Note: the PDK is modified. The flow below ran on ASAP7 with modified .lib files, in which the cells' delays, pin capacitances and power were randomly rescaled. The results are therefore not those of the original ASAP7. The other PDK files (.lef, .gds, wire RC) are unchanged.

[src/rtl/fetch_unit.sv]
// Instruction-fetch stage: owns the fetch PC, issues single outstanding reads to
// instruction memory and buffers returned words (tagged with PC) for decode.
module fetch_unit #(
  parameter logic [15:0] RESET_PC  = 16'h0000,
  parameter int unsigned BUF_DEPTH = 2
) (
  input  logic        clk,
  input  logic        rst_n,
  output logic        imem_req,
  output logic [15:0] imem_addr,
  input  logic        imem_ack,
  input  logic [15:0] imem_data,
  output logic        inst_valid,
  output logic [15:0] inst,
  output logic [15:0] inst_pc,
  input  logic        inst_ready,
  input  logic        redirect_valid,
  input  logic [15:0] redirect_pc,
  input  logic        hlt
);

  localparam int unsigned PW = (BUF_DEPTH > 1) ? $clog2(BUF_DEPTH) : 1;
  localparam int unsigned CW = PW + 1;
  localparam logic [15:0] RST_PC_EVEN = RESET_PC & 16'hFFFE;

  typedef enum logic [1:0] {S_IDLE, S_FETCH, S_DRAIN, S_HALT} state_t;

  state_t          r_state, w_state_nxt;
  logic [15:0]     r_fetch_pc, w_fetch_pc_nxt;
  logic [15:0]     r_addr;
  logic            r_squash, w_squash_nxt;
  logic [15:0]     r_buf_inst [BUF_DEPTH];
  logic [15:0]     r_buf_pc   [BUF_DEPTH];
  logic [PW-1:0]   r_head, r_tail;
  logic [CW-1:0]   r_count, w_cnt_after;
  logic            w_push, w_pop, w_flush, w_full, w_outstanding;
  logic [15:0]     w_redirect_pc;

  assign w_outstanding = (r_state == S_FETCH) || (r_state == S_DRAIN);
  assign w_full        = (r_count == CW'(BUF_DEPTH));
  assign w_redirect_pc = redirect_pc & 16'hFFFE;

  assign inst_valid = (r_count != '0) && (r_state != S_HALT);
  assign inst       = r_buf_inst[r_head];
  assign inst_pc    = r_buf_pc[r_head];
  assign imem_req   = w_outstanding;
  assign imem_addr  = r_addr;

  assign w_pop       = inst_valid & inst_ready;
  assign w_cnt_after = r_count + CW'(1) - CW'(w_pop);

  always_comb begin
    w_state_nxt    = r_state;
    w_fetch_pc_nxt = r_fetch_pc;
    w_squash_nxt   = r_squash;
    w_push         = 1'b0;
    w_flush        = 1'b0;
    case (r_state)
      S_IDLE: begin
        if (hlt) begin
          w_flush     = 1'b1;
          w_state_nxt = S_HALT;
        end else if (redirect_valid) begin
          w_flush        = 1'b1;
          w_fetch_pc_nxt = w_redirect_pc;
          w_state_nxt    = S_FETCH;
        end else if (!w_full) begin
          w_state_nxt = S_FETCH;
        end
      end
      S_FETCH: begin
        if (hlt) begin
          w_flush      = 1'b1;
          w_squash_nxt = 1'b0;
          w_state_nxt  = imem_ack ? S_HALT : S_DRAIN;
        end else if (redirect_valid) begin
          // An unacked request stays on the bus; its data is dropped via squash.
          w_flush        = 1'b1;
          w_fetch_pc_nxt = w_redirect_pc;
          w_squash_nxt   = !imem_ack;
        end else if (imem_ack) begin
          if (r_squash) begin
            w_squash_nxt = 1'b0;
          end else begin
            w_push         = 1'b1;
            w_fetch_pc_nxt = r_fetch_pc + 16'd2;
            if (w_cnt_after == CW'(BUF_DEPTH)) w_state_nxt = S_IDLE;
          end
        end
      end
      S_DRAIN: begin
        if (imem_ack) begin
          w_squash_nxt = 1'b0;
          w_state_nxt  = S_HALT;
        end
      end
      default: ;
    endcase
  end

  always_ff @(posedge clk or negedge rst_n) begin
    if (!rst_n) begin
      r_state    <= S_IDLE;
      r_fetch_pc <= RST_PC_EVEN;
      r_addr     <= RST_PC_EVEN;
      r_squash   <= 1'b0;
    end else begin
      r_state    <= w_state_nxt;
      r_fetch_pc <= w_fetch_pc_nxt;
      r_squash   <= w_squash_nxt;
      if (!(w_outstanding && !imem_ack)) r_addr <= w_fetch_pc_nxt;
    end
  end

  always_ff @(posedge clk or negedge rst_n) begin
    if (!rst_n) begin
      r_head  <= '0;
      r_tail  <= '0;
      r_count <= '0;
      for (int unsigned i = 0; i < BUF_DEPTH; i++) begin
        r_buf_inst[i] <= '0;
        r_buf_pc[i]   <= '0;
      end
    end else if (w_flush) begin
      r_head  <= '0;
      r_tail  <= '0;
      r_count <= '0;
    end else begin
      if (w_push) begin
        r_buf_inst[r_tail] <= imem_data;
        r_buf_pc[r_tail]   <= r_fetch_pc;
        r_tail             <= r_tail + PW'(1);
      end
      if (w_pop) r_head <= r_head + PW'(1);
      r_count <= r_count + CW'(w_push) - CW'(w_pop);
    end
  end

endmodule
[config.mk]
export PLATFORM = asap7
export DESIGN_NAME = fetch_unit
export DESIGN_NICKNAME = d
export VERILOG_FILES = /design/src/rtl/fetch_unit.sv
export SDC_FILE = /design/constraint.sdc
export NUM_CORES = 1
export LEC_CHECK = 0
export BUFFER_PORTS_ARGS = -buffer_cell BUFx2_ASAP7_75t_R
export CAP_MARGIN = 20
export CORE_UTILIZATION = 44
export CORNER = TC
export CTS_CLUSTER_SIZE = 30
export DETAILED_ROUTE_END_ITERATION = 6
export GPL_ROUTABILITY_DRIVEN = 0
export PLACE_DENSITY = 0.68
export RECOVER_POWER = 100
export SYNTH_ARGS = -nofsm -noshare
export SYNTH_HDL_FRONTEND = slang
export SYNTH_SLANG_ARGS = --single-unit
export TC_NLDM_LIB_FILES = /design/modified/asap7sc7p5t_AO_RVT_TT_nldm_211120.lib /design/modified/asap7sc7p5t_INVBUF_RVT_TT_nldm_220122.lib /design/modified/asap7sc7p5t_OA_RVT_TT_nldm_211120.lib /design/modified/asap7sc7p5t_SIMPLE_RVT_TT_nldm_211120.lib /design/modified/asap7sc7p5t_SEQ_RVT_TT_nldm_220123.lib
[constraint.sdc]
# times in ps, capacitances in fF
create_clock -name clk -period 315 [get_ports clk]
set_clock_uncertainty 20 [all_clocks]
set_input_delay 63 -clock clk [delete_from_list [all_inputs] [get_ports clk]]
set_output_delay 63 -clock clk [all_outputs]
set_load 1 [all_outputs]
[asap7_excerpts/config.mk]
# Some lines of asap7/config.mk
# A value set with ?= is a default, which the design's own settings replace.
export DONT_USE_CELLS          = *x1p*_ASAP7* *xp*_ASAP7*
export DONT_USE_CELLS          += SDF* ICG*
export PLACE_DENSITY ?= 0.60
export MIN_ROUTING_LAYER       ?= M2
export MIN_CLK_ROUTING_LAYER   ?= M4
export MAX_ROUTING_LAYER       ?= M7
[asap7_excerpts/tech.lef]
# Some lines of asap7/lef/asap7_tech_1x_201209.lef
LAYER M1
  TYPE ROUTING ;
  DIRECTION VERTICAL ;
  PITCH 0.036 ;
  WIDTH 0.018 ;
END M1
LAYER M2
  TYPE ROUTING ;
  DIRECTION HORIZONTAL ;
  WIDTH 0.018 ;
  PITCH 0.045 0.036 ;
END M2
LAYER M3
  TYPE ROUTING ;
  DIRECTION VERTICAL ;
  PITCH 0.036 ;
  WIDTH 0.018 ;
END M3
LAYER M4
  TYPE ROUTING ;
  DIRECTION HORIZONTAL ;
  PITCH 0.048 ;
  WIDTH 0.024 ;
END M4
LAYER M5
  TYPE ROUTING ;
  DIRECTION VERTICAL ;
  PITCH 0.048 ;
  WIDTH 0.024 ;
END M5
LAYER M6
  TYPE ROUTING ;
  DIRECTION HORIZONTAL ;
  PITCH 0.064 ;
  WIDTH 0.032 ;
END M6
LAYER M7
  TYPE ROUTING ;
  DIRECTION VERTICAL ;
  PITCH 0.064 ;
  WIDTH 0.032 ;
  TYPE ROUTING ;
  DIRECTION VERTICAL ;
END M7
# Some lines of asap7/lef/asap7sc7p5t_28_R_1x_220121a.lef
SITE asap7sc7p5t
  CLASS CORE ;
  SIZE 0.054 BY 0.270 ;
END asap7sc7p5t
[asap7_excerpts/setRC.tcl]
# Some lines of asap7/setRC.tcl
# Resistance in kohm and capacitance in fF, per um of wire. Final timing uses extracted values instead.
set_layer_rc -layer M2 -resistance 4.62311E-02 -capacitance 1.84542E-01
set_layer_rc -layer M3 -resistance 3.63251E-02 -capacitance 1.53955E-01
set_layer_rc -layer M4 -resistance 2.03083E-02 -capacitance 1.89434E-01
set_layer_rc -layer M5 -resistance 1.93005E-02 -capacitance 1.71593E-01
set_layer_rc -layer M6 -resistance 1.18619E-02 -capacitance 1.76146E-01
set_layer_rc -layer M7 -resistance 1.25311E-02 -capacitance 1.47030E-01
set_wire_rc -signal -resistance 3.23151E-02 -capacitance 1.73323E-01
set_wire_rc -clock -resistance 5.13971E-02 -capacitance 1.44549E-01
[asap7_excerpts/modified/cells.lib]
/* Modified .lib (not the original ASAP7 values) */
/* Excerpt of the modified library that the flow read. It holds, for a selection of cell families,
   the type with the most total area after synthesis. Some cells of the worst setup path after
   synthesis are included. Some of that path's arcs have their delay table, with only the index
   points near the path's slews and loads. Where several tables fit an arc's edges, the slowest sets
   its delay; tables that set no delay on this path are left out. Further tables are examples, with
   their first few index points only. Units and nominal conditions, the same in each file, are given
   once. Everything else is left out. */
/* /design/modified/asap7sc7p5t_AO_RVT_TT_nldm_211120.lib (modified) */
library (asap7sc7p5t_AO_RVT_TT_nldm_211120) {
  delay_model : table_lookup;
  capacitive_load_unit (1,ff);
  leakage_power_unit : "1pW";
  time_unit : "1ps";
  voltage_unit : "1V";
  nom_voltage : 0.7;
  lu_table_template (delay_template_7x7_x1) {
    variable_1 : input_net_transition;
    variable_2 : total_output_net_capacitance;
  }
  cell (AO21x1_ASAP7_75t_R) {
    area : 0.08748;
    leakage_power () {
      value : 65.5198;
    }
    pin (Y) {
      direction : output;
      function : "(A1 * A2) + (B)";
      max_capacitance : 46.08;
    }
    pin (A1) {
      direction : input;
      capacitance : 0.522663;
      rise_capacitance : 0.522663;
      fall_capacitance : 0.51463;
    }
    pin (A2) {
      direction : input;
      capacitance : 0.535819;
      rise_capacitance : 0.535819;
      fall_capacitance : 0.535433;
    }
    pin (B) {
      direction : input;
      capacitance : 0.536493;
      rise_capacitance : 0.530639;
      fall_capacitance : 0.536493;
    }
  }
  cell (AO221x1_ASAP7_75t_R) {
    area : 0.1458;
    pin (Y) {
      direction : output;
      function : "(A1 * A2) + (B1 * B2) + (C)";
      max_capacitance : 46.08;
      timing () {
        related_pin : "A2";
        timing_sense : positive_unate;
        timing_type : combinational;
        when : "(A1 * B1 * !B2 * !C)";
        cell_fall (delay_template_7x7_x1) {
          index_1 ("10, 20, 40, 80");
          index_2 ("0.72, 1.44");
          values ( \
            "34.113, 38.1021", \
            "36.5856, 40.58", \
            "40.8972, 44.9055", \
            "47.242, 51.4367" \
          );
        }
      }
    }
    pin (A1) {
      direction : input;
      capacitance : 0.443595;
      rise_capacitance : 0.437026;
      fall_capacitance : 0.443595;
    }
    pin (A2) {
      direction : input;
      capacitance : 0.41135;
      rise_capacitance : 0.409268;
      fall_capacitance : 0.41135;
    }
    pin (B1) {
      direction : input;
      capacitance : 0.486766;
      rise_capacitance : 0.486586;
      fall_capacitance : 0.486766;
    }
    pin (B2) {
      direction : input;
      capacitance : 0.455857;
      rise_capacitance : 0.455857;
      fall_capacitance : 0.450641;
    }
    pin (C) {
      direction : input;
      capacitance : 0.452759;
      rise_capacitance : 0.446737;
      fall_capacitance : 0.452759;
    }
  }
}
/* /design/modified/asap7sc7p5t_INVBUF_RVT_TT_nldm_220122.lib (modified) */
library (asap7sc7p5t_INVBUF_RVT_TT_nldm_211120) {
  lu_table_template (delay_template_7x7_x1) {
    variable_1 : input_net_transition;
    variable_2 : total_output_net_capacitance;
  }
  cell (BUFx2_ASAP7_75t_R) {
    area : 0.0729;
    leakage_power () {
      value : 114.598;
    }
    pin (Y) {
      direction : output;
      function : "A";
      max_capacitance : 92.16;
      timing () {
        related_pin : "A";
        timing_sense : positive_unate;
        timing_type : combinational;
        cell_fall (delay_template_7x7_x1) {
          index_1 ("5, 10");
          index_2 ("1.44, 2.88, 5.76, 11.52");
          values ( \
            "21.9781, 25.6061, 31.8688, 43.3859", \
            "23.9836, 27.6374, 33.9008, 45.4185" \
          );
        }
      }
    }
    pin (A) {
      direction : input;
      capacitance : 0.507565;
      rise_capacitance : 0.507565;
      fall_capacitance : 0.507518;
    }
  }
  cell (INVx1_ASAP7_75t_R) {
    area : 0.04374;
    leakage_power () {
      value : 45.0197;
    }
    pin (Y) {
      direction : output;
      function : "!A";
      max_capacitance : 46.08;
      timing () {
        related_pin : "A";
        timing_sense : negative_unate;
        timing_type : combinational;
        cell_rise (delay_template_7x7_x1) {
          index_1 ("40, 80");
          index_2 ("2.88, 5.76");
          values ( \
            "38.6835, 54.7478", \
            "53.0748, 74.4179" \
          );
        }
      }
    }
    pin (A) {
      direction : input;
      capacitance : 0.619928;
      rise_capacitance : 0.619928;
      fall_capacitance : 0.619647;
    }
  }
}
/* /design/modified/asap7sc7p5t_OA_RVT_TT_nldm_211120.lib (modified) */
library (asap7sc7p5t_OA_RVT_TT_nldm_211120) {
  lu_table_template (delay_template_7x7_x1) {
    variable_1 : input_net_transition;
    variable_2 : total_output_net_capacitance;
  }
  power_lut_template (power_template_7x7_x1) {
    variable_1 : input_transition_time;
    variable_2 : total_output_net_capacitance;
  }
  cell (OA21x2_ASAP7_75t_R) {
    area : 0.10206;
    leakage_power () {
      value : 83.5763;
    }
    pin (Y) {
      direction : output;
      function : "(A1 * B) + (A2 * B)";
      max_capacitance : 92.16;
      internal_power () {
        related_pin : "B";
        when : "(!A1 * A2)";
        rise_power (power_template_7x7_x1) {
          index_1 ("5, 10, 20");
          index_2 ("1.44, 2.88, 5.76");
          values ( \
            "0.164767, 0.172729, 0.180807", \
            "0.161254, 0.168976, 0.177261", \
            "0.157284, 0.16086, 0.169858" \
          );
        }
      }
    }
    pin (A1) {
      direction : input;
      capacitance : 0.565778;
      rise_capacitance : 0.558088;
      fall_capacitance : 0.565778;
    }
    pin (A2) {
      direction : input;
      capacitance : 0.596589;
      rise_capacitance : 0.595602;
      fall_capacitance : 0.596589;
    }
    pin (B) {
      direction : input;
      capacitance : 0.584107;
      rise_capacitance : 0.584107;
      fall_capacitance : 0.576413;
    }
  }
  cell (OA33x2_ASAP7_75t_R) {
    area : 0.1458;
    pin (Y) {
      direction : output;
      function : "(A1 * B1) + (A1 * B2) + (A1 * B3) + (A2 * B1) + (A2 * B2) + (A2 * B3) + (A3 * B1) + (A3 * B2) + (A3 * B3)";
      max_capacitance : 92.16;
      timing () {
        related_pin : "B3";
        timing_sense : positive_unate;
        timing_type : combinational;
        when : "(A1 * !A2 * !A3 * !B1 * !B2)";
        cell_fall (delay_template_7x7_x1) {
          index_1 ("10, 20, 40");
          index_2 ("1.44, 2.88");
          values ( \
            "34.5351, 38.9356", \
            "36.8542, 41.2063", \
            "42.5138, 46.8478" \
          );
        }
      }
    }
    pin (A1) {
      direction : input;
      capacitance : 0.526068;
      rise_capacitance : 0.524955;
      fall_capacitance : 0.526068;
    }
    pin (A2) {
      direction : input;
      capacitance : 0.495547;
      rise_capacitance : 0.495375;
      fall_capacitance : 0.495547;
    }
    pin (A3) {
      direction : input;
      capacitance : 0.56145;
      rise_capacitance : 0.56145;
      fall_capacitance : 0.553171;
    }
    pin (B1) {
      direction : input;
      capacitance : 0.559839;
      rise_capacitance : 0.553048;
      fall_capacitance : 0.559839;
    }
    pin (B2) {
      direction : input;
      capacitance : 0.540067;
      rise_capacitance : 0.53359;
      fall_capacitance : 0.540067;
    }
    pin (B3) {
      direction : input;
      capacitance : 0.596769;
      rise_capacitance : 0.596769;
      fall_capacitance : 0.596758;
    }
  }
}
/* /design/modified/asap7sc7p5t_SIMPLE_RVT_TT_nldm_211120.lib (modified) */
library (asap7sc7p5t_SIMPLE_RVT_TT_nldm_211120) {
  lu_table_template (delay_template_7x7_x1) {
    variable_1 : input_net_transition;
    variable_2 : total_output_net_capacitance;
  }
  power_lut_template (power_template_7x7_x1) {
    variable_1 : input_transition_time;
    variable_2 : total_output_net_capacitance;
  }
  cell (AND2x2_ASAP7_75t_R) {
    area : 0.08748;
    leakage_power () {
      value : 115.335;
    }
    pin (Y) {
      direction : output;
      function : "(A * B)";
      max_capacitance : 92.16;
      timing () {
        related_pin : "A";
        timing_sense : positive_unate;
        timing_type : combinational;
        cell_fall (delay_template_7x7_x1) {
          index_1 ("40, 80");
          index_2 ("1.44, 2.88");
          values ( \
            "27.2512, 29.9724", \
            "35.7082, 38.6302" \
          );
        }
      }
    }
    pin (A) {
      direction : input;
      capacitance : 0.376994;
      rise_capacitance : 0.376994;
      fall_capacitance : 0.36668;
    }
    pin (B) {
      direction : input;
      capacitance : 0.410531;
      rise_capacitance : 0.410299;
      fall_capacitance : 0.410531;
    }
  }
  cell (NAND2x1_ASAP7_75t_R) {
    area : 0.08748;
    leakage_power () {
      value : 62.0401;
    }
    pin (Y) {
      direction : output;
      function : "(!A) + (!B)";
      max_capacitance : 46.08;
      timing () {
        related_pin : "B";
        timing_sense : negative_unate;
        timing_type : combinational;
        cell_fall (delay_template_7x7_x1) {
          index_1 ("40, 80");
          index_2 ("2.88, 5.76, 11.52");
          values ( \
            "22.7038, 32.0996, 48.3483", \
            "29.42, 42.1901, 61.5519" \
          );
        }
      }
      internal_power () {
        related_pin : "B";
        rise_power (power_template_7x7_x1) {
          index_1 ("5, 10, 20");
          index_2 ("0.72, 1.44");
          values ( \
            "0.244308, 0.254026", \
            "0.234696, 0.242311", \
            "0.225188, 0.230982" \
          );
        }
      }
    }
    pin (A) {
      direction : input;
      capacitance : 1.109;
      rise_capacitance : 1.109;
      fall_capacitance : 1.06845;
    }
    pin (B) {
      direction : input;
      capacitance : 1.10917;
      rise_capacitance : 1.1075;
      fall_capacitance : 1.10917;
    }
  }
  cell (NOR2x1_ASAP7_75t_R) {
    area : 0.08748;
    leakage_power () {
      value : 36.9283;
    }
    pin (Y) {
      direction : output;
      function : "(!A * !B)";
      max_capacitance : 46.08;
      timing () {
        related_pin : "A";
        timing_sense : negative_unate;
        timing_type : combinational;
        cell_rise (delay_template_7x7_x1) {
          index_1 ("5, 10, 20");
          index_2 ("0.72, 1.44");
          values ( \
            "8.35653, 10.8827", \
            "9.71036, 12.2565", \
            "11.8598, 14.693" \
          );
        }
      }
    }
    pin (A) {
      direction : input;
      capacitance : 1.13154;
      rise_capacitance : 1.08903;
      fall_capacitance : 1.13154;
    }
    pin (B) {
      direction : input;
      capacitance : 1.14941;
      rise_capacitance : 1.14941;
      fall_capacitance : 1.14662;
    }
  }
  cell (OR3x1_ASAP7_75t_R) {
    area : 0.08748;
    leakage_power () {
      value : 50.3811;
    }
    pin (Y) {
      direction : output;
      function : "(A) + (B) + (C)";
      max_capacitance : 46.08;
      timing () {
        related_pin : "A";
        timing_sense : positive_unate;
        timing_type : combinational;
        cell_rise (delay_template_7x7_x1) {
          index_1 ("5, 10, 20");
          index_2 ("0.72, 1.44, 2.88");
          values ( \
            "14.6352, 18.0015, 24.3988", \
            "16.4784, 19.8384, 26.2458", \
            "19.6409, 23.009, 29.4235" \
          );
        }
      }
    }
    pin (A) {
      direction : input;
      capacitance : 0.627;
      rise_capacitance : 0.627;
      fall_capacitance : 0.624777;
    }
    pin (B) {
      direction : input;
      capacitance : 0.586246;
      rise_capacitance : 0.574248;
      fall_capacitance : 0.586246;
    }
    pin (C) {
      direction : input;
      capacitance : 0.586549;
      rise_capacitance : 0.573431;
      fall_capacitance : 0.586549;
    }
  }
  cell (TIEHIx1_ASAP7_75t_R) {
    area : 0.04374;
    leakage_power () {
      value : 0.57871;
    }
    pin (H) {
      direction : output;
      function : "1";
    }
  }
  cell (XNOR2x2_ASAP7_75t_R) {
    area : 0.16038;
    leakage_power () {
      value : 118.269;
    }
    pin (Y) {
      direction : output;
      function : "(A * B) + (!A * !B)";
      max_capacitance : 92.16;
      timing () {
        related_pin : "A";
        timing_sense : positive_unate;
        timing_type : combinational;
        when : "B";
        cell_rise (delay_template_7x7_x1) {
          index_1 ("5, 10, 20");
          index_2 ("1.44, 2.88");
          values ( \
            "20.1097, 23.5035", \
            "21.17, 24.5633", \
            "23.2345, 26.6166" \
          );
        }
      }
    }
    pin (A) {
      direction : input;
      capacitance : 1.10883;
      rise_capacitance : 1.10397;
      fall_capacitance : 1.10883;
    }
    pin (B) {
      direction : input;
      capacitance : 1.072;
      rise_capacitance : 1.072;
      fall_capacitance : 0.952778;
    }
  }
}
/* /design/modified/asap7sc7p5t_SEQ_RVT_TT_nldm_220123.lib (modified) */
library (asap7sc7p5t_SEQ_RVT_TT_nldm_220123) {
  lu_table_template (delay_template_7x7) {
    variable_1 : input_net_transition;
    variable_2 : total_output_net_capacitance;
  }
  power_lut_template (passive_power_template_7x1) {
    variable_1 : input_transition_time;
  }
  cell (DFFASRHQNx1_ASAP7_75t_R) {
    area : 0.37908;
    leakage_power () {
      value : 158.705;
    }
    pin (QN) {
      direction : output;
      function : "IQN";
      max_capacitance : 46.08;
      timing () {
        related_pin : "CLK";
        timing_sense : non_unate;
        timing_type : rising_edge;
        cell_fall (delay_template_7x7) {
          index_1 ("5, 10");
          index_2 ("2.88, 5.76, 11.52");
          values ( \
            "81.3315, 97.5808, 123.735", \
            "83.4239, 99.6731, 125.833" \
          );
        }
      }
    }
    pin (CLK) {
      direction : input;
      capacitance : 0.45827;
      rise_capacitance : 0.45827;
      fall_capacitance : 0.456485;
      internal_power () {
        when : "(!D * !RESETN * !SETN * !QN)";
        rise_power (passive_power_template_7x1) {
          index_1 ("5, 10, 20");
          values ( \
            "0.285705, 0.282596, 0.277374" \
          );
        }
      }
    }
    pin (D) {
      direction : input;
      capacitance : 0.556062;
      rise_capacitance : 0.556062;
      fall_capacitance : 0.553167;
    }
    pin (RESETN) {
      direction : input;
      capacitance : 0.732392;
      rise_capacitance : 0.732392;
      fall_capacitance : 0.729951;
    }
    pin (SETN) {
      direction : input;
      capacitance : 1.06866;
      rise_capacitance : 1.06647;
      fall_capacitance : 1.06866;
    }
    ff (IQN,IQNN) {
      clear : "!SETN";
      clocked_on : "CLK";
      next_state : "!D";
      preset : "!RESETN";
    }
  }
}
Results with the modified .lib:
-- The excerpt's cells in the synthesized netlist
- cells by type (cell ; count ; total area (um^2)):
    DFFASRHQNx1 ; 103 ; 39.045
    OA21x2 ; 81 ; 8.267
    NAND2x1 ; 59 ; 5.161
    AO21x1 ; 48 ; 4.199
    INVx1 ; 76 ; 3.324
    OR3x1 ; 36 ; 3.149
    AND2x2 ; 33 ; 2.887
    NOR2x1 ; 25 ; 2.187
    BUFx2 ; 27 ; 1.968
    AO221x1 ; 10 ; 1.458
    XNOR2x2 ; 5 ; 0.802
    OA33x2 ; 1 ; 0.146
    TIEHIx1 ; 1 ; 0.044
    other types (27) ; 109 ; 13.078
    total ; 614 ; 85.716

-- Cell delays on the worst setup path before layout
Ideal clock, no wire load.
- path type: reg-to-reg
- clock arrival at the launching flip-flop: 0.0 ps
- arc by arc (cell ; timing arc ; transitions ; input transition (ps) ; fanout ; load capacitance (fF) ; arc delay (ps)):
    DFFASRHQNx1 ; CLK to QN ; rise to fall ; 0.0 ; 5 ; 3.79 ; 84.4
    INVx1 ; A to Y ; fall to rise ; 53.2 ; 10 ; 5.24 ; 58.0
    NAND2x1 ; B to Y ; rise to fall ; 76.0 ; 8 ; 4.53 ; 35.9
    AND2x2 ; A to Y ; fall to fall ; 44.3 ; 3 ; 1.43 ; 28.1
    BUFx2 ; A to Y ; fall to fall ; 9.4 ; 10 ; 5.60 ; 33.3
    AO221x1 ; A2 to Y ; fall to fall ; 27.5 ; 1 ; 0.60 ; 37.5
    OA33x2 ; B3 to Y ; fall to fall ; 13.0 ; 1 ; 0.55 ; 32.5
- arrival: 309.8 ps
- required time: 284.7 ps
- path slack: -25.1 ps

Results with the modified .lib:
==> metrics.md <==
| Metric | Value |
|---|---|
| HPWL Detailed | between 1000 and 1500 um |
| CP delay by family, top | buffers and inverters |
| Clock Sinks | about 100 |
| Worst-Margin Slew | 139 ps |
| Status | finished, violations left |
| DRT Pass-1 Iters | 4 |
| Remaining DRCs | 0 |
| Hold path startpoint | imem_data[12] |
| Synthesized area | between 80 and 90 um2 |
| Global-route wire length before repair | 3310 um |
| Biggest cell delay along the critical path | 80 ps |
| Drt wl/cell | 2.07 um |
| Top-Level Pins | between 80 and 90 |
| Area Overhead vs Synth | 35.2% |
| Unrepaired setup endpoints after global routing | yes |
| All-Layer GR Usage | 0.103 |
| Crit path kind | reg2out |
| Die width | 16.0 um |
| Hold Path Sink | r_buf_inst[12]$_DFFE_PN0P_ |
| Latest clock arrival within the worst-skew pair | 83 ps |
| Ys Warns | 1 |
| Max Buffers Root-to-Sink | 2 |
| WP buf/inv | 3 |
| CP required | 232 ps |
| Util after Layout | 0.606 |
| IO Port Bufs | 86 |
| Slew Viols, Final | 0 |
| Number of global-route vias before repair | 6656 |
| Vias/cell | between 6 and 7 |
| Starting Density | 0.449 |
| Post-Route WL | 2140 um |
| Setup crit end kind | output port |
| Root Driver | BUFx4 |
| Avg Inst Size Synth | 0.140 um2 |
| Ys flop type | DFFASRHQNx1 |
| Worst hold stages | 4 |
| Hold WC Path Type | in2reg |
| Sequential share of the synthesized area | 0.456 |
| Tcrit/Tclk final | 1.19 |
| R2R Setup Slk | -41 ps |
| Reg2Reg Depth | 8 |
| Share of cells above drive strength 1 | 0.450 |
| Yosys cell types | 40 |
| Die Span Y | 16.0 um |
| F_max | ~2.7 GHz |
| Post-synthesis instance total | 614 |
| MaxCap Viol Count | 0 |
| Number of diodes | 0 |
| Type of origin of the critical path | register |
| Crit path max-delay cell type | DFFASRHQNx1 |
| Power per cell area | around 4700 mW/mm2 |
| Setup ws final | -60.0 ps |
| Crit-path cells | BUFx6f > BUFx12f > NAND2x1 > OA21x2 > BUFx2 |
| Failing checks | negative setup slack |
| Vias | 7059 |
| Critical path fanouts, max | 11 |
| CTS tree | built |
| Final ANT Viol Nets | 0 |
| Leakage | 84.0 nW |
| FF+latch count, synth | 103 |
| Slew margin rel. | 0.566 |
| CTS Buf Count | 9 |
| R2R Path Start | r_state[1]$_DFFE_PN0P_ |
| # rows | 51 |
| CP arrival | 292 ps |
| Total gr overflow | 0 |
| First DRT Iteration DRCs | 177 |
| Share of flip-flops with an asynchronous set or reset | 1.00 |
| Core Area | 191 um2 |
| R2r endpoint | r_buf_inst[15]$_DFFE_PN0P_ |
| Final hold vios | 0 |
| Die area | 255 um2 |
| Nets | approximately 960 |
| Final Critical Period | 375 ps |
| Largest net degree at the start of global routing | 26 |
| CTS clk-pin slew, worst paths | 38 ps |
| Total power | 0.549 mW |
| VDD IR max | around 2.9 mV |
| Final setup violation count | around 120 |
| H-Tree Depth | 3 |
[layer usage]
layer / wire length (um) / GRT usage
M2: 756 / 0.238
M3: 1090 / 0.215
M4: 225 / 0.0240
M5: 66 / 0.0247
M6: 0 / 0
M7: 0 / 0
[worst reg2reg max path, delay by kind of cell (launching register included)]
kind,cells,stage delay (ps)
buffers and inverters,4,118
AND/OR/NAND/NOR,3,99
flip-flops,1,84
AO/OA/AOI/OAI,1,16
[final cells by class]
type                       instances  area (um2)
clock buffer                      10        1.04
tie                              103        4.51
tap                              102        2.97
inverter                          77        3.57
clock inverter                     5       0.729
fill                             954        75.2
timing repair buffer             238        22.3
timing repair inverter             1       0.102
multi-input combinational        391        41.6
sequential                       103        39.0
[kinds of logic after synthesis]
logic type             synth area share
buffers and inverters            0.0866
XOR/XNOR                         0.0133
flip-flops                        0.456
other                          0.000510
AND/OR/NAND/NOR                   0.213
AO/OA/AOI/OAI                     0.231
[stage by stage]
| step | hold WS [ps] | setup slack, ps | TNS, ps | area [um2] | cells |
|---|---|---|---|---|---|
| after floorplan | 17.4 | -22.1 | -300 | 91.8 | 716 |
| after global placement | 50.6 | -22.1 | -806 | 104 | 930 |
| after detailed placement | 48.1 | -27.6 | -953 | 104 | 930 |
| after CTS | 0.851 | -57.5 | -3805 | 114 | 1020 |
| after global routing | 1.09 | -71.0 | -5061 | 116 | 1030 |
| final | 6.80 | -60.0 | -4010 | 116 | 1030 |
[sequential cells by signal, indices dropped and copies added, names as in the netlist]
| signal | cells |
|---|---|
| r_fetch_pc | 16 |
| r_state | 2 |
| r_count | 2 |
| r_tail | 1 |
| imem_addr | 16 |
| r_head | 1 |
| r_buf_pc | 32 |
| r_buf_inst | 32 |
| r_squash | 1 |
[how the worst max path moves through the flow]
stage	from	endpoint	slack [ps]	cells past startpoint
after floorplan	r_fetch_pc[4]$_DFF_PN0_	imem_addr[15]$_DFFE_PN0N_	-22	6
after global placement	r_state[1]$_DFFE_PN0P_	imem_addr[12]$_DFFE_PN0N_	-22	6
after detailed placement	r_state[1]$_DFFE_PN0P_	imem_addr[11]$_DFFE_PN0N_	-28	6
after CTS	r_head$_DFFE_PN0P_	inst_pc[15]	-58	5
after global routing	r_head$_DFFE_PN0P_	inst[2]	-71	5
final	r_head$_DFFE_PN0P_	inst[2]	-60	5
[cell usage in the layout (no fill, tap or decap), types with 4 or more instances in the layout]
master       netlist  routed
NAND2x1           59      51
AOI21x1           11      11
AND2x2            33      11
AND4x1             4       4
AO32x1             6       6
BUFx12f            0       9
DFFASRHQNx1      103     103
BUFx4              0       9
BUFx6f             8      32
AND2x4             0      23
OR2x2              7       5
BUFx2             27     134
OR3x1             36      36
OA211x2            8       8
INVx1             76      74
BUFx3              7      62
AO221x1           10      10
XNOR2x2            5       5
AND5x1             5       5
TIEHIx1            1     103
NOR2x1            25      24
AND3x1            11      10
OA21x2            81      81
NAND2x2            0       8
OR4x1              7       7
AO21x1            48      48
[power by group]
part / internal [mW] / switching (mW)
clock network: 0.0725 / 0.140
registers: 0.283 / 0.000151
logic: 0.0214 / 0.0323
[repair_timing]
action	in CTS	in global routing
endpoints found under the hold margin	70	1
pin swaps	21	32
setup buffers	19	11
cloned	9	1
gates resized for setup	64	40
setup endpoints to repair	126	127
hold buffers	47	1
[Yosys cell counts, types with 2 or more instances]
master       count  area, um2
OR4x1            7      0.714
INVx1           76       3.32
OR2x2            7      0.612
NAND2x1         59       5.16
AND5x1           5      0.583
OR4x2            2      0.233
DFFASRHQNx1    103       39.0
AO21x1          48       4.20
AND3x1          11      0.962
NOR2x1          25       2.19
AO221x1         10       1.46
BUFx4f           2      0.233
BUFx3            7      0.612
OAI22x1          3      0.437
BUFx6f           8       1.17
NOR3x1           3      0.481
AO22x1           4      0.525
XNOR2x2          5      0.802
AND4x1           4      0.408
OR5x1            3      0.350
OA211x2          8      0.933
NOR2x2           2      0.292
OA31x2           2      0.437
AND2x2          33       2.89
BUFx2           27       1.97
AO222x2          3      0.525
OA21x2          81       8.27
AO32x1           6      0.700
OAI21x1          3      0.350
AOI22x1          2      0.292
AOI21x1         11       1.28
OR3x1           36       3.15
(Power assumes the default switching activity.)
